This design was run with a modified .lib file in place of the original IHP SG13G2 PDK's. Gate delays, capacitances and power were changed (see the excerpt below), so these are not the results of the original IHP SG13G2. The PDK's .lef, .gds and wire RC files are unchanged.

File: config.mk
export PLATFORM = ihp-sg13g2
export DESIGN_NAME = ctrl_ula
export DESIGN_NICKNAME = d
export VERILOG_FILES = /design/src/rtl/ctrl_ula.sv
export SDC_FILE = /design/constraint.sdc
export NUM_CORES = 1
export LEC_CHECK = 0
export ABC_CLOCK_PERIOD_IN_PS = 800
export BUFFER_PORTS_ARGS = -buffer_cell sg13g2_buf_2
export CORE_AREA = 24 24 87 90
export CTS_BUF_LIST = sg13g2_buf_2 sg13g2_buf_4 sg13g2_buf_8
export DETAILED_ROUTE_END_ITERATION = 10
export DIE_AREA = 0 0 111 114
export GPL_TIMING_DRIVEN = 0
export LIB_FILES = /design/modified/sg13g2_stdcell_typ_1p20V_25C.lib
export PLACE_DENSITY = 0.44
export SETUP_SLACK_MARGIN = 0.02
export SLEW_MARGIN = 20
export SYNTH_ARGS = -nofsm -noshare
export SYNTH_HDL_FRONTEND = slang
export SYNTH_SLANG_ARGS = --single-unit
File: constraint.sdc
create_clock -name clock -period 0.8 [get_ports clock]
set_input_delay 0.2 -clock clock [delete_from_list [all_inputs] [get_ports clock]]
set_output_delay 0.2 -clock clock [all_outputs]
set_load 0.02 [all_outputs]
File: src/rtl/ctrl_ula.sv
// Sequencer for a small ULA datapath: drives load/clear/shift commands to regX/regY/regZ.
// Optional CTRL_ULA_ABORT_EN adds an abort input that cancels an operation in flight.
//
// state  | meaning
// IDLE   | waiting for start; latches op and n on a legal request
// LDX    | load regX
// LDY    | load regY
// EXEC   | ULA function on regX/regY, result loaded into regZ
// SHIFT  | regY divided once per cycle, n cycles
// CLRALL | clear all three registers
// DONE   | one-cycle completion pulse
module ctrl_ula #(
    parameter int CNT_W = 2
) (
    input  logic             clock,
    input  logic             reset,
`ifdef CTRL_ULA_ABORT_EN
    input  logic             abort,
`endif
    input  logic             start,
    input  logic [2:0]       op,
    input  logic [CNT_W-1:0] n,
    output logic [1:0]       Tx,
    output logic [1:0]       Ty,
    output logic [1:0]       Tz,
    output logic [1:0]       selULA,
    output logic             busy,
    output logic             done,
    output logic             err
);

    localparam logic [1:0] T_CLEAR = 2'd0;
    localparam logic [1:0] T_LOAD  = 2'd1;
    localparam logic [1:0] T_HOLD  = 2'd2;
    localparam logic [1:0] T_DIV   = 2'd3;

    localparam logic [2:0] OP_SHL = 3'd4;
    localparam logic [2:0] OP_CLR = 3'd5;

    typedef enum logic [2:0] {
        S_IDLE,
        S_LDX,
        S_LDY,
        S_EXEC,
        S_SHIFT,
        S_CLRALL,
        S_DONE
    } state_t;

    state_t           state_q, state_d;
    logic [2:0]       op_q;
    logic [CNT_W-1:0] cnt_q;
    logic             err_q;
    logic             req;
    logic             legal;
    logic             accept;
    logic             cancel;

    assign req    = (state_q == S_IDLE) && start;
    assign legal  = (op <= OP_CLR);
    assign accept = req && legal;

`ifdef CTRL_ULA_ABORT_EN
    assign cancel = abort && (state_q != S_IDLE) && (state_q != S_DONE);
`else
    assign cancel = 1'b0;
`endif

    always_ff @(posedge clock) begin
        if (reset) begin
            state_q <= S_IDLE;
            op_q    <= 3'd0;
            cnt_q   <= '0;
            err_q   <= 1'b0;
        end else begin
            state_q <= state_d;
            err_q   <= req && !legal;
            if (accept) begin
                op_q  <= op;
                cnt_q <= n;
            end else if (state_q == S_SHIFT) begin
                cnt_q <= cnt_q - CNT_W'(1);
            end
        end
    end

    always_comb begin
        state_d = state_q;
        case (state_q)
            S_IDLE: begin
                if (accept) begin
                    state_d = (op == OP_CLR) ? S_CLRALL : S_LDX;
                end
            end
            S_LDX:    state_d = S_LDY;
            S_LDY: begin
                if (op_q != OP_SHL) begin
                    state_d = S_EXEC;
                end else if (cnt_q == '0) begin
                    state_d = S_DONE;
                end else begin
                    state_d = S_SHIFT;
                end
            end
            S_EXEC:   state_d = S_DONE;
            // terminal count: the cycle showing 1 is the last shift
            S_SHIFT: begin
                if (cnt_q == CNT_W'(1)) begin
                    state_d = S_DONE;
                end
            end
            S_CLRALL: state_d = S_DONE;
            S_DONE:   state_d = S_IDLE;
            default:  state_d = S_IDLE;
        endcase
        if (cancel) begin
            state_d = S_IDLE;
        end
    end

    always_comb begin
        Tx     = T_HOLD;
        Ty     = T_HOLD;
        Tz     = T_HOLD;
        selULA = 2'd0;
        busy   = (state_q != S_IDLE);
        done   = 1'b0;
        err    = err_q;
        case (state_q)
            S_LDX:   Tx = T_LOAD;
            S_LDY:   Ty = T_LOAD;
            S_EXEC: begin
                Tz     = T_LOAD;
                selULA = op_q[1:0];
            end
            S_SHIFT: Ty = T_DIV;
            S_CLRALL: begin
                Tx = T_CLEAR;
                Ty = T_CLEAR;
                Tz = T_CLEAR;
            end
            S_DONE:  done = 1'b1;
            default: ;
        endcase
    end

endmodule

File: ihp-sg13g2_excerpts/config.mk
# Excerpt of ihp-sg13g2/config.mk
# The design's config.mk overrides what is set with ?=.
export DONT_USE_CELLS += \
sg13g2_lgcp_1 \
sg13g2_sighold \
sg13g2_slgcp_1 \
sg13g2_dfrbp_2
export CORE_MARGIN ?= 17.5
export PLACE_DENSITY ?= 0.65
export MIN_ROUTING_LAYER    ?= Metal2
export MAX_ROUTING_LAYER    ?= Metal5
File: ihp-sg13g2_excerpts/tech.lef
# Excerpt of ihp-sg13g2/lef/sg13g2_tech.lef
LAYER Metal1
  TYPE ROUTING ;
  DIRECTION HORIZONTAL ;
  PITCH 0.42 ;
  WIDTH 0.16 ;
END Metal1
LAYER Metal2
  TYPE ROUTING ;
  DIRECTION VERTICAL ;
  PITCH 0.48 ;
  WIDTH 0.20 ;
END Metal2
LAYER Metal3
  TYPE ROUTING ;
  DIRECTION HORIZONTAL ;
  PITCH 0.42 ;
  WIDTH 0.20 ;
END Metal3
LAYER Metal4
  TYPE ROUTING ;
  DIRECTION VERTICAL ;
  PITCH 0.48 ;
  WIDTH 0.20 ;
END Metal4
LAYER Metal5
  TYPE ROUTING ;
  DIRECTION HORIZONTAL ;
  PITCH 0.42 ;
  WIDTH 0.20 ;
END Metal5
# Excerpt of ihp-sg13g2/lef/sg13g2_stdcell.lef
SITE CoreSite
  CLASS CORE ;
  SIZE 0.48 BY 3.78 ;
END CoreSite
File: ihp-sg13g2_excerpts/setRC.tcl
# Excerpt of ihp-sg13g2/setRC.tcl
# Resistance in kohm and capacitance in pF, per um of wire. Final timing uses extracted values instead.
set_layer_rc -layer Metal2 -resistance 2.53519E-03 -capacitance 1.69121E-04
set_layer_rc -layer Metal3 -resistance 1.54329E-03 -capacitance 1.82832E-04
set_layer_rc -layer Metal4 -resistance 6.31424E-04 -capacitance 1.66454E-04
set_layer_rc -layer Metal5 -resistance 6.84051E-04 -capacitance 8.57431E-05
set_wire_rc -signal -resistance 2.07259E-03 -capacitance 1.73072E-04
set_wire_rc -clock -resistance 2.48603E-03 -capacitance 1.44812E-04
File: ihp-sg13g2_excerpts/modified/cells.lib
/* modified .lib (not the original values) */
/* An excerpt, not the whole library; the values are the modified ones that the flow read. It holds,
   for a selection of cell families, the type with the most instances after synthesis of run 1. Some
   cells of the worst setup path after synthesis of run 1 are included. Some of that path's arcs
   have their delay table, with only the index points near the path's slews and loads. The other
   tables are samples, cut to their first index points. Other cells, attributes and tables are
   omitted. */
/* /design/modified/sg13g2_stdcell_typ_1p20V_25C.lib (modified) */
library (sg13g2_stdcell_typ_1p20V_25C) {
  delay_model : table_lookup;
  capacitive_load_unit (1,pf);
  leakage_power_unit : "1pW";
  time_unit : "1ns";
  voltage_unit : "1V";
  nom_voltage : 1.2;
  power_lut_template (POWER_7x7ds1) {
    variable_1 : input_transition_time;
    variable_2 : total_output_net_capacitance;
  }
  lu_table_template (TIMING_DELAY_7x7ds1) {
    variable_1 : input_net_transition;
    variable_2 : total_output_net_capacitance;
  }
  power_lut_template (passive_POWER_7x1ds1) {
    variable_1 : input_transition_time;
  }
  cell (sg13g2_a21oi_1) {
    area : 9.072;
    cell_leakage_power : 64.1071;
    pin (Y) {
      direction : "output";
      function : "!((A1*A2)+B1)";
      max_capacitance : 0.3;
      timing () {
        related_pin : "A1";
        timing_sense : negative_unate;
        timing_type : combinational;
        cell_rise (TIMING_DELAY_7x7ds1) {
          index_1 ("0.0186, 0.0966");
          index_2 ("0.001, 0.0234, 0.039");
          values ( \
            "0.0304916, 0.116157, 0.174678", \
            "0.0472211, 0.137255, 0.196052" \
          );
        }
      }
      internal_power () {
        related_pin : "B1";
        rise_power (POWER_7x7ds1) {
          index_1 ("0.0186, 0.0966");
          index_2 ("0.001, 0.0234");
          values ( \
            "0.00280007, 0.00335874", \
            "0.00272585, 0.00304801" \
          );
        }
      }
    }
    pin (A1) {
      direction : "input";
      capacitance : 0.00229058;
    }
    pin (A2) {
      direction : "input";
      capacitance : 0.00231761;
    }
    pin (B1) {
      direction : "input";
      capacitance : 0.0021875;
    }
  }
  cell (sg13g2_and2_1) {
    area : 9.072;
    cell_leakage_power : 133.482;
    pin (X) {
      direction : "output";
      function : "(A*B)";
      max_capacitance : 0.3;
      timing () {
        related_pin : "B";
        timing_sense : positive_unate;
        timing_type : combinational;
        cell_rise (TIMING_DELAY_7x7ds1) {
          index_1 ("0.0186, 0.0966");
          index_2 ("0.001, 0.0234, 0.039, 0.0648");
          values ( \
            "0.0411014, 0.0810301, 0.106312, 0.14785", \
            "0.0590336, 0.0994201, 0.124735, 0.166289" \
          );
        }
      }
    }
    pin (A) {
      direction : "input";
      capacitance : 0.0022883;
    }
    pin (B) {
      direction : "input";
      capacitance : 0.00228251;
    }
  }
  cell (sg13g2_buf_4) {
    area : 14.5152;
    cell_leakage_power : 165.303;
    pin (X) {
      direction : "output";
      function : "A";
      max_capacitance : 1.2;
      timing () {
        related_pin : "A";
        timing_sense : positive_unate;
        timing_type : combinational;
        cell_rise (TIMING_DELAY_7x7ds1) {
          index_1 ("0.0186, 0.0966, 0.174");
          index_2 ("0.001, 0.0936");
          values ( \
            "0.0389745, 0.0805596", \
            "0.0619091, 0.104145", \
            "0.078138, 0.121734" \
          );
        }
      }
    }
    pin (A) {
      direction : "input";
      capacitance : 0.00340598;
    }
  }
  cell (sg13g2_dfrbpq_1) {
    area : 48.9888;
    cell_leakage_power : 229.732;
    pin (Q) {
      direction : "output";
      function : "IQ";
      max_capacitance : 0.3;
      timing () {
        related_pin : "CLK";
        timing_sense : non_unate;
        timing_type : rising_edge;
        cell_rise (TIMING_DELAY_7x7ds1) {
          index_1 ("0.0186, 0.0966");
          index_2 ("0.001, 0.0234");
          values ( \
            "0.162564, 0.230418", \
            "0.201638, 0.27009" \
          );
        }
      }
    }
    pin (CLK) {
      direction : "input";
      capacitance : 0.00224344;
      internal_power () {
        rise_power (passive_POWER_7x1ds1) {
          index_1 ("0.0186, 0.0966, 0.174");
          values ( \
            "0.0106049, 0.0102341, 0.0102594" \
          );
        }
      }
    }
    pin (D) {
      direction : "input";
      capacitance : 0.00114989;
    }
    pin (RESET_B) {
      direction : "input";
      capacitance : 0.00412019;
    }
    ff (IQ,IQN) {
      clear : "RESET_B'";
      clocked_on : "CLK";
      next_state : "D";
    }
  }
  cell (sg13g2_inv_1) {
    area : 5.4432;
    cell_leakage_power : 30.2415;
    pin (Y) {
      direction : "output";
      function : "!(A)";
      max_capacitance : 0.3;
      timing () {
        related_pin : "A";
        timing_sense : negative_unate;
        timing_type : combinational;
        cell_fall (TIMING_DELAY_7x7ds1) {
          index_1 ("0.0186, 0.0966");
          index_2 ("0.001, 0.0234");
          values ( \
            "0.0172989, 0.0627689", \
            "0.0345253, 0.102529" \
          );
        }
      }
    }
    pin (A) {
      direction : "input";
      capacitance : 0.00240866;
    }
  }
  cell (sg13g2_mux2_1) {
    area : 18.144;
    cell_leakage_power : 133.023;
    pin (X) {
      direction : "output";
      function : "(!S*A0)+(S*A1)";
      max_capacitance : 0.3;
      timing () {
        related_pin : "A0";
        timing_sense : positive_unate;
        timing_type : combinational;
        cell_rise (TIMING_DELAY_7x7ds1) {
          index_1 ("0.0186, 0.0966");
          index_2 ("0.001, 0.0234");
          values ( \
            "0.0800954, 0.151691", \
            "0.1161, 0.188033" \
          );
        }
      }
    }
    pin (A0) {
      direction : "input";
      capacitance : 0.00269713;
    }
    pin (A1) {
      direction : "input";
      capacitance : 0.00279807;
    }
    pin (S) {
      direction : "input";
      capacitance : 0.0048988;
    }
  }
  cell (sg13g2_nand2_1) {
    area : 7.2576;
    cell_leakage_power : 78.8082;
    pin (Y) {
      direction : "output";
      function : "!(A*B)";
      max_capacitance : 0.3;
      timing () {
        related_pin : "A";
        timing_sense : negative_unate;
        timing_type : combinational;
        cell_rise (TIMING_DELAY_7x7ds1) {
          index_1 ("0.0186, 0.0966, 0.174");
          index_2 ("0.001, 0.0234");
          values ( \
            "0.0149939, 0.0573278", \
            "0.0288457, 0.0854786", \
            "0.0357583, 0.107783" \
          );
        }
      }
    }
    pin (A) {
      direction : "input";
      capacitance : 0.00227988;
    }
    pin (B) {
      direction : "input";
      capacitance : 0.00235271;
    }
  }
  cell (sg13g2_nor2_1) {
    area : 7.2576;
    cell_leakage_power : 63.0219;
    pin (Y) {
      direction : "output";
      function : "!(A+B)";
      max_capacitance : 0.3;
      timing () {
        related_pin : "B";
        timing_sense : negative_unate;
        timing_type : combinational;
        cell_rise (TIMING_DELAY_7x7ds1) {
          index_1 ("0.0186, 0.0966");
          index_2 ("0.001, 0.0234");
          values ( \
            "0.0237473, 0.112482", \
            "0.0390733, 0.136136" \
          );
        }
      }
      internal_power () {
        related_pin : "B";
        rise_power (POWER_7x7ds1) {
          index_1 ("0.0186, 0.0966, 0.174");
          index_2 ("0.001, 0.0234, 0.039");
          values ( \
            "0.00319907, 0.00379743, 0.00380102", \
            "0.00307961, 0.00343467, 0.00348554", \
            "0.00330029, 0.003403, 0.00343026" \
          );
        }
      }
    }
    pin (A) {
      direction : "input";
      capacitance : 0.00325353;
    }
    pin (B) {
      direction : "input";
      capacitance : 0.00312339;
    }
  }
  cell (sg13g2_o21ai_1) {
    area : 9.072;
    cell_leakage_power : 111.443;
    pin (Y) {
      direction : "output";
      function : "!((A1+A2)*B1)";
      max_capacitance : 0.3;
      timing () {
        related_pin : "A1";
        timing_sense : negative_unate;
        timing_type : combinational;
        cell_rise (TIMING_DELAY_7x7ds1) {
          index_1 ("0.0186, 0.0966");
          index_2 ("0.001, 0.0234, 0.039");
          values ( \
            "0.0688467, 0.230336, 0.340914", \
            "0.0982087, 0.263713, 0.374582" \
          );
        }
      }
    }
    pin (A1) {
      direction : "input";
      capacitance : 0.00306811;
    }
    pin (A2) {
      direction : "input";
      capacitance : 0.00303995;
    }
    pin (B1) {
      direction : "input";
      capacitance : 0.00292076;
    }
  }
  cell (sg13g2_tiehi) {
    area : 7.2576;
    cell_leakage_power : 58.0661;
    pin (L_HI) {
      direction : "output";
      function : "1";
    }
  }
  cell (sg13g2_xnor2_1) {
    area : 14.5152;
    cell_leakage_power : 87.6452;
    pin (Y) {
      direction : "output";
      function : "!(A^B)";
      max_capacitance : 0.3;
      timing () {
        related_pin : "A";
        timing_sense : non_unate;
        timing_type : combinational;
        cell_rise (TIMING_DELAY_7x7ds1) {
          index_1 ("0.0186, 0.0966, 0.174");
          index_2 ("0.001, 0.0234, 0.039");
          values ( \
            "0.0353575, 0.12117, 0.179626", \
            "0.0532596, 0.142079, 0.200771", \
            "0.0643807, 0.160139, 0.219338" \
          );
        }
      }
    }
    pin (A) {
      direction : "input";
      capacitance : 0.00489096;
    }
    pin (B) {
      direction : "input";
      capacitance : 0.00442683;
    }
  }
}
Results with the modified .lib:
== Word-level counts from Yosys, hierarchy flattened ==
Cells that the tools add are included.
Storage, ports and cells
  bits in registers: 9
  output and inout port bits: 11
  bits of input ports: 8
  logic and storage cells: 40
Cells by class
  reductions and logical operators: 10
  add/subtract/negate cells: 1
  order comparisons: 1
  mux-type cells: 13
  eq/ne operators: 11
Operator list (count)
  3-bit case mux with 5 select lines: 1
  3-bit equality test, second input constant: 4
  3-bit two-way mux: 4
  2-bit two-way mux: 4
  2-bit case mux with 2 select lines: 2
  3-bit by 2-bit equality test with 1-bit output, second input constant: 2
  2-bit case mux with 3 select lines: 1
  3-bit by 1-bit equality test with 1-bit output, second input constant: 1
  3-bit less-or-equal comparator, second input constant: 1
  1-bit logical AND: 3
  3-bit logical NOT: 1
  3-bit inequality test, second input constant: 1
  3-bit nonzero test: 1
  2-bit by 1-bit equality test with 1-bit output, second input constant: 1
  2-bit logical NOT: 1
  2-bit by 1-bit inequality test with 1-bit output, second input constant: 1
  2-bit inequality test, second input constant: 1
  2-bit AND reduction: 1
  2-bit nonzero test: 1
  2-bit OR reduction: 1
  2-bit by 1-bit subtractor with 2-bit output, second input constant: 1
  1-bit logical NOT: 1
  1-bit two-way mux: 1

== Logic depth before layout (Yosys ltp) ==
Gate-level depths: netlist of run 1.
  depth after elaboration: 5
  gate-level depth with buffers: 5
  gate-level depth less buffers: 5

== Least setup slack after synthesis of run 1 ==
No wires, ideal clock.
  kind: reg2out
  start: reg state_q[1]
  end: out selULA[0]
  arrival time: 526 ps
  slack: 74 ps
  path buffers: 0
  cell stages (with the launch flop): 5
  required time: 600 ps
  cell sequence: dfrbpq_1 inv_1 nor2_1 and2_1 and2_1
Between the ends
  cells in the longest elaborated chain, start to end: 2
RTL lines
  start, declared: line 50  | state_t state_q, state_d;
  start signal, assigned: line 76  | state_q <= state_d;
  3-bit by 2-bit equality test with 1-bit output: line 129  | case (state_q)
  2-bit two-way mux: line 129
  end, declared: line 26  | output logic [1:0] selULA,
Every way passes these cells.

== Final worst setup path of run 1 ==
  start: reg state_q[2]
  end: out Tz[1]
Between the ends
  cells in the longest elaborated chain, start to end: 2
RTL lines
  3-bit equality test or 3-bit by 2-bit equality test with 1-bit output (tied branches): line 129
  2-bit case mux with 2 select lines *: line 129
  end, declared: line 25  | output logic [1:0] Tz,
Mark *: on every way between the ends. The rest lies on a longest branch, timed or not.

== Cells and area after synthesis of run 1, for the excerpt's cell types ==
Cells by type
  dfrbpq_1: count 9, total area 440.9 µm²
  nor2_1: count 9, total area 65.3 µm²
  inv_1: count 7, total area 38.1 µm²
  a21oi_1: count 6, total area 54.4 µm²
  o21ai_1: count 5, total area 45.4 µm²
  nand2_1: count 5, total area 36.3 µm²
  and2_1: count 4, total area 36.3 µm²
  xnor2_1: count 2, total area 29.0 µm²
  mux2_1: count 1, total area 18.1 µm²
  buf_4: count 1, total area 14.5 µm²
  tiehi: count 1, total area 7.3 µm²
  other types (8): count 18, total area 185.1 µm²
  all cells: count 68, total area 970.7 µm²

== Worst setup path after synthesis of run 1, arc by arc ==
No wires, ideal clock.
Start of the path
  kind: reg2out
  clock arrival at the launching flip-flop: 0.0000 ns
Arcs
  dfrbpq_1: timing arc CLK->Q, transitions rise->rise, input transition 0.0000 ns, fanout 7, load capacitance 0.0203 pF, cell delay 0.2116 ns, output arrival 0.2116 ns
  inv_1: timing arc A->Y, transitions rise->fall, input transition 0.0948 ns, fanout 4, load capacitance 0.0112 pF, cell delay 0.0648 ns, output arrival 0.2763 ns
  nor2_1: timing arc B->Y, transitions fall->rise, input transition 0.0467 ns, fanout 4, load capacitance 0.0104 pF, cell delay 0.0678 ns, output arrival 0.3442 ns
  and2_1: timing arc B->X, transitions rise->rise, input transition 0.0725 ns, fanout 3, load capacitance 0.0247 pF, cell delay 0.0958 ns, output arrival 0.4399 ns
  and2_1: timing arc B->X, transitions rise->rise, input transition 0.0641 ns, fanout 1, load capacitance 0.0200 pF, cell delay 0.0857 ns, output arrival 0.5256 ns
At the end point
  arrival time: 0.5256 ns
  required time: 0.6000 ns
  slack: 0.0744 ns

Results with the modified .lib:
==> results of run 1 <==
## kinds of logic (layout without fill, tap and decap cells)
group / count (synthesis) / in the layout
flip-flops: 9 / 9
buffers and inverters: 9 / 41
AO/OA/AOI/OAI: 14 / 14
XOR/XNOR: 2 / 2
AND/OR/NAND/NOR: 32 / 32
other: 1 / 9
multiplexers: 1 / 1
## registers in the layout, summed over array words and instances, names as in the netlist
name / flops
op_q: 3
state_q: 3
cnt_q: 2
err: 1
## critical path: cells and delay by family (launching register included)
family,cells,cell delay (ns)
AO/OA/AOI/OAI,1,0.08
buffers and inverters,3,0.15
flip-flops,1,0.21
AND/OR/NAND/NOR,1,0.02
## worst max-delay path by stage
stage                endpoint  slack (ns)  cells after the start
floorplan           selULA[0]        0.07                      4
global placement    selULA[0]       -0.01                      5
detailed placement  selULA[0]      -0.002                      5
CTS                     Tz[1]        0.02                      4
global route            Tz[1]       -0.01                      4
finish                  Tz[1]        0.05                      5
## layer usage
metal | wire, um | vias up | global-route usage [%]
Metal1 | - | 306 | -
Metal2 | 1310 | 233 | 6.02
Metal3 | 901 | 8 | 4.06
Metal4 | 24 | 0 | 0
Metal5 | 0 | - | 0
## timing repair
| item | in CTS | in global routing |
|---|---|---|
| endpoints found under the hold margin | 0 | 0 |
| cloned | 0 | 0 |
| setup endpoints to repair | 8 | 9 |
| pin swaps | 0 | 2 |
| setup buffers | 2 | 7 |
| resized for setup | 5 | 8 |
## synth_stat cells (2+ instances only)
master    instances
dfrbpq_1          9
nor2_1            9
inv_1             7
nor3_1            7
a21oi_1           6
nand2_1           5
o21ai_1           5
and2_1            4
nand2b_1          3
a221oi_1          2
nand3_1           2
xnor2_1           2
## stage by stage
| step | util (%) | TNS, ns | setup slack, ns | std cells | total power, mW |
|---|---|---|---|---|---|
| final | 36.3 | 0 | 0.0502 | 108 | 1.28 |
| after global routing | 36.3 | -0.0136 | -0.0136 | 108 | 1.37 |
| after CTS | 33.2 | 0 | 0.0223 | 101 | 1.24 |
| after detailed placement | 31.5 | -0.00381 | -0.00245 | 95 | 1.04 |
| after global placement | 31.3 | -0.0276 | -0.0142 | 94 | 1.04 |
| after floorplan | - | 0 | 0.0744 | 76 | 0.928 |
## layout by cell type (no fill, tap or decap), types with 2 or more instances in the layout
cell / instances
buf_2: 21
buf_1: 9
tiehi: 9
nor2_1: 8
dfrbpq_1: 7
a21oi_1: 6
nor3_1: 6
inv_1: 5
o21ai_1: 5
nand2_1: 4
and2_1: 3
buf_8: 3
nor3_2: 2
nand3_1: 2
xnor2_1: 2
nand2b_1: 2
a221oi_1: 2
dfrbpq_2: 2
## layout make-up
cell class | instances | area [um2]
Multi-Input combinational cell | 49 | 484
Timing Repair Buffer | 28 | 283
Fill cell | 260 | 2420
Tie cell | 9 | 65.3
Buffer | 2 | 21.8
Inverter | 7 | 45.4
Sequential cell | 9 | 445
Clock buffer | 4 | 36.3
## power groups by stage
| stage | Combinational [mW] | Sequential (mW) | Clock, mW |
|---|---|---|---|
| after detailed placement | 0.340 | 0.702 | 0 |
| after floorplan | 0.233 | 0.695 | 0 |
| final | 0.408 | 0.696 | 0.176 |
| after global routing | 0.448 | 0.703 | 0.214 |
| after global placement | 0.336 | 0.702 | 0 |
| after CTS | 0.360 | 0.697 | 0.187 |
==> metrics.csv, run 1 <==
metric,value,unit
run status,completed,
CP endpoint kind,primary output,
placed cell areas,0.00120,mm2
Initial Util,25.5,%
Hold Slack,0.223,ns
"area leader, netlist",dfrbpq_1,
initial antenna violation count,0,
iteration count of the initial detailed-routing pass,4,
Post-CTS Hold Buffers,0,
DIE WIDTH,111,um
Final Cycle Share,93.7,%
worst r2r dst,op_q[0]$_SDFFE_PP0P_,
Peak Freq,1.33,GHz
ratio of cells with drive above 1 in the final layout,32.4,%
"Hold Vio Cnt, Final",0,
clock sinks,9,
first-pass GRT wire length,3160,um
Die Area,0.0127,mm2
cells after synthesis,68,
register share of total power,54.4,%
WHS Path Cells,2,
Ys Warns,1,
routed vias/inst,5.06,
total gr overflow,0,
clk root buf,buf_2,
First DRT Iteration DRCs,34,
PortBufs,18,
Worst R2R Setup Slack,0.05,ns
post-synthesis compound-gate area fraction,14.6,%
max-fanout violation count,0,
PwrDens,927,mW/mm2
Avg WL per Cell,20.7,um
vias in the first global route,515,
# rows,16,
worst setup path startpoint,state_q[2]$_SDFFE_PP0P_,
Slew Limit Fails,0,
WS Path Type,flop to primary output,
Worst Path Max Fanout,4,
sequential fraction of the synthesis area,45.4,%
GRT Util Overall,2.46,%
Vias,547,
CORE AREA,0.00380,mm2
largest family of logic cells by synthesized area,simple AND/OR/NAND/NOR gates,
CP max stage delay,0.21,ns
"top cells by area, synth","dfrbpq_1, nor2_1, nor3_1",
post-route design area,0.00138,mm2
Syn Area/Cell,14.3,um2
Routed WL,2240,um
area grow syn2layout,42.2,%
mapped cell area,971,um2
Hold Crit Class,input pin to flop,
multiplexer area fraction after synthesis,1.87,%
GP Congestion,0.507,
Cell variety after synth,19,
HP Start,reset,
Lkg Pwr,148,nW
CTS Buf Count,3,
dpl hpwl,1740,um
Combinational Power Share,31.9,%
worst clock skew,0.00100,ns
Top Ports,19,
post-synthesis xor/xnor area fraction,2.99,%
Max VDD drop,5.92,mV
Critical Path AT,0.55,ns
Worst-path clk slew,0.03,ns
die height,114,um
drt drc,0,
n_taps,0,
Hold EP,state_q[2]$_SDFFE_PP0P_,
Int Power,0.948,mW
Slew @ Worst Pin,0.0986,ns
Critical Path Source Type,flop,
RSZ-0062 raised after global routing,true,
CTS Buffer Depth,2,
post-synth top area share,45.4,%
CTS H-Tree Depth,1,
Setup-failing EPs final,0,
number of diodes,0,
Psw,0.332,mW
Worst EP required,0.60,ns
r2r worst-path depth,6,
later-pin clock latency in the skew report,0.08,ns
Final nets,117,
CTS tree,built,
largest net degree at the start of global routing,9,
Max Cap Viol,0,
Clock Power Share,13.8,%
"FF+latch count, synth",9,
ys flop type,dfrbpq_1,
post-synthesis simple-gate area fraction,28.2,%
critical path cell sequence,"buf_8, nor2_2, buf_1, o21ai_1, buf_2",
antenna-violating nets left,0,
Sw Ratio,25.9,%
fin crit period,0.750,ns
Relative slew margins,96.1,%
slowest stage cell on the critical path,dfrbpq_2,
FF-to-FF Start,state_q[2]$_SDFFE_PP0P_,
Power figures use the tool's default switching activity.
==> run 2, diff against run 1 <==
--- a/config.mk
+++ b/config.mk
@@ -14,6 +14,7 @@
 export GPL_TIMING_DRIVEN = 0
 export LIB_FILES = /design/modified/sg13g2_stdcell_typ_1p20V_25C.lib
 export PLACE_DENSITY = 0.44
+export REMOVE_ABC_BUFFERS = 1
 export SETUP_SLACK_MARGIN = 0.02
 export SLEW_MARGIN = 20
 export SYNTH_ARGS = -nofsm -noshare
Results with the modified .lib:
==> run 2 against run 1 <==
Largest cell class unchanged. Global-route usage is 0.16 points higher. Final cell count unchanged. Fmax is 0.27% lower. Hold slack worse by 0.0032 ns. Clock power grew 2%. Register-to-register slack hardly changed. Highest routed layer unchanged.
==> metrics.csv, run 2 (synthesized netlist as in run 1, its figures left out) <==
metric,value,unit
run status,completed,
Slew @ Worst Pin,0.0930,ns
Final Cycle Share,94.0,%
Critical Path Source Type,flop,
antenna-violating nets left,0,
WL Metal3,964,um
number of diodes,0,
later-pin clock latency in the skew report,0.08,ns
Max Cap Viol,0,
Worst EP required,0.77,ns
iteration count of the initial detailed-routing pass,2,
Slew Limit Fails,0,
max-fanout violation count,0,
die height,114,um
GRT Util Overall,2.61,%
critical path cell sequence,"buf_2, buf_8, nor3_2, nand3_1, buf_4, mux2_1, and2_1",
Int Power,0.991,mW
Metal3 Use GR,4.26,%
fin crit period,0.752,ns
Worst Path Max Fanout,3,
CTS Buf Count,3,
HP Start,reset,
Avg WL per Cell,20.8,um
GP Congestion,0.500,
Psw,0.337,mW
vias in the first global route,561,
Top Registers,"op_q (3), state_q (3), cnt_q (2)",
crit path buf inv count,3,
"non-filler cells, final",108,
Setup-failing EPs final,0,
initial antenna violation count,0,
routed vias/inst,4.96,
DIE WIDTH,111,um
CTS tree,built,
WHS Path Cells,2,
total gr overflow,0,
slowest stage cell on the critical path,dfrbpq_2,
CTS H-Tree Depth,1,
largest net degree at the start of global routing,9,
Top Ports,19,
clk root buf,buf_2,
Clock Power Share,13.5,%
clock sinks,9,
CORE AREA,0.00380,mm2
Critical Path AT,0.72,ns
dpl hpwl,1740,um
drt drc,0,
register share of total power,52.8,%
PwrDens,964,mW/mm2
area grow syn2layout,41.9,%
dpl cells,93,
First DRT Iteration DRCs,23,
global route hottest layer,Metal2,
first-pass GRT wire length,3530,um
Worst-path clk slew,0.03,ns
Metal2 usage,6.48,%
Max VDD drop,9.20,mV
GRT Metal4 Usage,0,%
"Hold Vio Cnt, Final",0,
Lkg Pwr,149,nW
CP top delay family,flip-flops,
Combinational Power Share,33.7,%
Vias,536,
Finished Core Util,36.2,%
Initial Util,25.5,%
CP endpoint kind,flop,
Sw Ratio,25.3,%
# rows,16,
"most common cell after layout, fill and taps aside",buf_2,
Metal2 Wirelength,1260,um
RSZ-0062 raised after global routing,true,
fill count,260,
Final nets,117,
Peak Freq,1.33,GHz
ratio of cells with drive above 1 in the final layout,33.3,%
worst r2r dst,op_q[0]$_SDFFE_PP0P_,
Die Area,0.0127,mm2
post-route design area,0.00138,mm2
Hold Crit Class,input pin to flop,
Metal4 wire length,19,um
Relative slew margins,96.3,%
FF-to-FF Start,state_q[1]$_SDFFE_PP0P_,
Worst R2R Setup Slack,0.05,ns
CP max stage delay,0.19,ns
r2r worst-path depth,7,
Routed WL,2240,um
PortBufs,18,
Power Total,1.33,mW
most frequent cells in the layout,"buf_2, tiehi, nor2_1",
Hold EP,state_q[2]$_SDFFE_PP0P_,
worst clock skew,0.000174,ns
placed cell areas,0.00118,mm2
CTS Buffer Depth,2,
n_taps,0,
WS Path Type,flop to flop,
[run 2: power groups by stage]
stage / clock network [mW] / registers, mW / logic (mW)
6_report: 0.180 / 0.701 / 0.448
2_1_floorplan: 0 / 0.703 / 0.213
3_3_place_gp: 0 / 0.716 / 0.307
5_1_grt: 0.204 / 0.706 / 0.499
4_1_cts: 0.189 / 0.698 / 0.363
3_5_place_dp: 0 / 0.708 / 0.322
[run 2: what timing repair did]
action                     CTS  global route
setup buffers                4             7
hold buffers                 0             0
resized for setup            4            10
gates cloned                 0             0
pin swaps                    1             5
setup endpoints to repair   11            10
[run 2: worst max-delay path by stage]
stage,from,endpoint,cells after the start
floorplan,state_q[0]$_SDFFE_PP0P_,op_q[0]$_SDFFE_PP0P_,4
detailed placement,state_q[0]$_SDFFE_PP0P_,op_q[0]$_SDFFE_PP0P_,5
CTS,state_q[0]$_SDFFE_PP0P_,busy,4
global placement,state_q[0]$_SDFFE_PP0P_,op_q[0]$_SDFFE_PP0P_,4
finish,state_q[1]$_SDFFE_PP0P_,op_q[0]$_SDFFE_PP0P_,7
global route,state_q[1]$_SDFFE_PP0P_,cnt_q[1]$_SDFFE_PP0P_,8
[run 2: area by class of cell]
cell class | count | area, um2 | area share (%)
multi-input cells | 49 | 479 | 34.8
inverters | 7 | 41.7 | 3.03
clock buffers | 4 | 36.3 | 2.64
tie cells | 9 | 65.3 | 4.74
repair buffers | 30 | 308 | 22.4
flip-flops and latches | 9 | 446 | 32.4
[run 2: worst reg2reg max path, delay by kind of cell, from the launching register on]
family                 cells  stage delay [ns]
DFF                        1             0.19
and+or+nand+nor            3             0.19
buffers and inverters      3             0.14
muxes                      1             0.13
[run 2: routing by layer]
layer,up-vias,part of all wire (%)
Metal5,-,0
Metal3,4,43
Metal2,226,56
Metal4,0,0.85
Metal1,306,-
[run 2: through the flow]
stage | TNS (ns) | hold WS [ns] | setup slack [ns]
2_1_floorplan | 0 | 0.248 | 0.0512
5_1_grt | 0 | 0.225 | 0.00426
3_3_place_gp | -0.144 | 0.289 | -0.0899
6_report | 0 | 0.220 | 0.0482
3_5_place_dp | -0.155 | 0.293 | -0.0903
4_1_cts | 0 | 0.219 | 0.0215
==> run 3, diff against run 2 <==
--- a/config.mk
+++ b/config.mk
@@ -7,10 +7,10 @@
 export LEC_CHECK = 0
 export ABC_CLOCK_PERIOD_IN_PS = 800
 export BUFFER_PORTS_ARGS = -buffer_cell sg13g2_buf_2
-export CORE_AREA = 24 24 87 90
+export CORE_MARGIN = 24
+export CORE_UTILIZATION = 25
 export CTS_BUF_LIST = sg13g2_buf_2 sg13g2_buf_4 sg13g2_buf_8
 export DETAILED_ROUTE_END_ITERATION = 10
-export DIE_AREA = 0 0 111 114
 export GPL_TIMING_DRIVEN = 0
 export LIB_FILES = /design/modified/sg13g2_stdcell_typ_1p20V_25C.lib
 export PLACE_DENSITY = 0.44
Results with the modified .lib:
==> run 3 against run 2 <==
Via count increased by 2.2%. Cell area up 1.3%. Routed wire length decreased by 1.5%. Combinational power down 11%. Fmax grew 1.1%. First-iteration DRC count unchanged. Sequential cell count stayed put. Hold slack better by 0.0051 ns. Sequential power about the same. Final cell count is 1.9% higher. Count of clock-buffer cells in the layout unchanged. Critical path type is now flop to primary output. Largest power group unchanged.
==> metrics.csv, run 3 (synthesized netlist as in run 1, its figures left out) <==
metric,value,unit
run status,completed,
Relative slew margins,96.3,%
Initial Util,27.6,%
Sw Ratio,25.5,%
largest net degree at the start of global routing,9,
Top Registers,"op_q (3), state_q (3), cnt_q (2)",
PortBufs,18,
Hold Slack,0.225,ns
RSZ-0062 raised after global routing,true,
Power Total,1.28,mW
Slew Limit Fails,0,
max-fanout violation count,0,
Combinational Power Share,31.3,%
Hold Crit Class,input pin to flop,
area grow syn2layout,43.7,%
setup slack at placement,-0.0589,ns
register share of total power,55.1,%
dpl cells,93,
Post-CTS Hold Buffers,0,
Top Ports,19,
Metal4 wire length,7,um
Metal2 Wirelength,1020,um
initial antenna violation count,0,
later-pin clock latency in the skew report,0.08,ns
worst clock skew,0.00173,ns
Slew @ Worst Pin,0.0931,ns
Setup-failing EPs final,0,
dpl hpwl,1680,um
CTS H-Tree Depth,1,
Lkg Pwr,128,nW
antenna-violating nets left,0,
CTS tree,built,
Clock Power Share,13.7,%
WS Path Type,flop to primary output,
Routed WL,2210,um
number of diodes,0,
Critical Path AT,0.54,ns
Avg WL per Cell,20.1,um
# rows,15,
Final nets,119,
clk root buf,buf_2,
drt drc,0,
Vias,548,
vias in the first global route,564,
Critical Path Source Type,flop,
Max Cap Viol,0,
n_taps,0,
CP endpoint kind,primary output,
routed vias/inst,4.98,
first-pass GRT wire length,3430,um
Worst Path Max Fanout,5,
setup ws final,0.0566,ns
post-route design area,0.00140,mm2
Worst EP required,0.60,ns
die height,110,um
GP Congestion,0.504,
total gr overflow,0,
PwrDens,917,mW/mm2
GRT Util Overall,2.62,%
DIE WIDTH,110,um
WL Metal3,1180,um
fin crit period,0.743,ns
Psw,0.326,mW
"Hold Vio Cnt, Final",0,
iteration count of the initial detailed-routing pass,3,
Worst-path clk slew,0.03,ns
"non-filler cells, final",110,
Final Cycle Share,92.9,%
most frequent cells in the layout,"buf_2, buf_1, tiehi",
Max VDD drop,6.03,mV
Int Power,0.953,mW
placed cell areas,0.00118,mm2
ratio of cells with drive above 1 in the final layout,32.7,%
CTS Buffer Depth,2,
Die Area,0.0122,mm2
"most common cell after layout, fill and taps aside",buf_2,
Peak Freq,1.35,GHz
clock sinks,9,
CTS Buf Count,3,
CORE AREA,0.00351,mm2
First DRT Iteration DRCs,23,
run 3: cell count changes in the layout (fill, tap and decap cells not counted):
| cell | previous run | this run |
|---|---|---|
| buf_1 | 7 | 11 |
| buf_2 | 23 | 21 |
| inv_4 | 0 | 1 |
| and2_2 | 0 | 1 |
| inv_1 | 5 | 4 |
| and2_1 | 4 | 3 |
run 3: path summary, 6_finish.rpt:
check                                        startpoint                      end  slack (ns)  depth (start not counted)
worst min-delay path                              reset  state_q[2]$_SDFFE_PP0P_        0.23                          2
worst min register to register     op_q[2]$_SDFFE_PP0P_     op_q[2]$_SDFFE_PP0P_        0.29                          2
worst max-delay path            state_q[1]$_SDFFE_PP0P_                selULA[1]        0.06                          5
worst max register to register  state_q[0]$_SDFFE_PP0P_     op_q[0]$_SDFFE_PP0P_        0.07                          6
run 3: area by class of cell:
type	count	area, um2
tie cells	9	65.3
repair buffers	32	319
clock buffers	4	36.3
flip-flops and latches	9	446
inverters	7	47.2
fillers	244	2120
multi-input cells	49	481
run 3: per-stage QoR:
step / TNS (ns) / util [%]
floorplan: 0 / -
CTS: 0 / 36.0
global placement: -0.151 / 33.3
detailed placement: -0.0653 / 33.5
finish: 0 / 39.7
global route: -0.0205 / 39.7
run 3: power groups by stage:
stage	Sequential (mW)	Clock [mW]	Combinational [mW]
after floorplan	0.703	0	0.213
after global placement	0.717	0	0.307
after detailed placement	0.706	0	0.322
after CTS	0.701	0.187	0.354
after global routing	0.713	0.213	0.447
final	0.704	0.175	0.400
run 3: metal layers:
layer / GRT usage [%] / vias up / share of wire [%]
Metal1: - / 311 / -
Metal2: 5.66 / 235 / 46
Metal3: 4.89 / 2 / 53
Metal4: 0 / 0 / 0.32
Metal5: 0 / - / 0
run 3: critical path, cell delays in order, from the launching register on:
cell and delay (ns):
dfrbpq_2 0.21, inv_4 0.03, nor2_2 0.05, and2_2 0.06, and2_1 0.06, buf_8 0.04
run 3: what timing repair did:
item | 4_1_cts | 5_1_grt
pin swaps | 1 | 4
setup endpoints to repair | 10 | 11
setup buffers | 4 | 9
gates resized for setup | 5 | 10
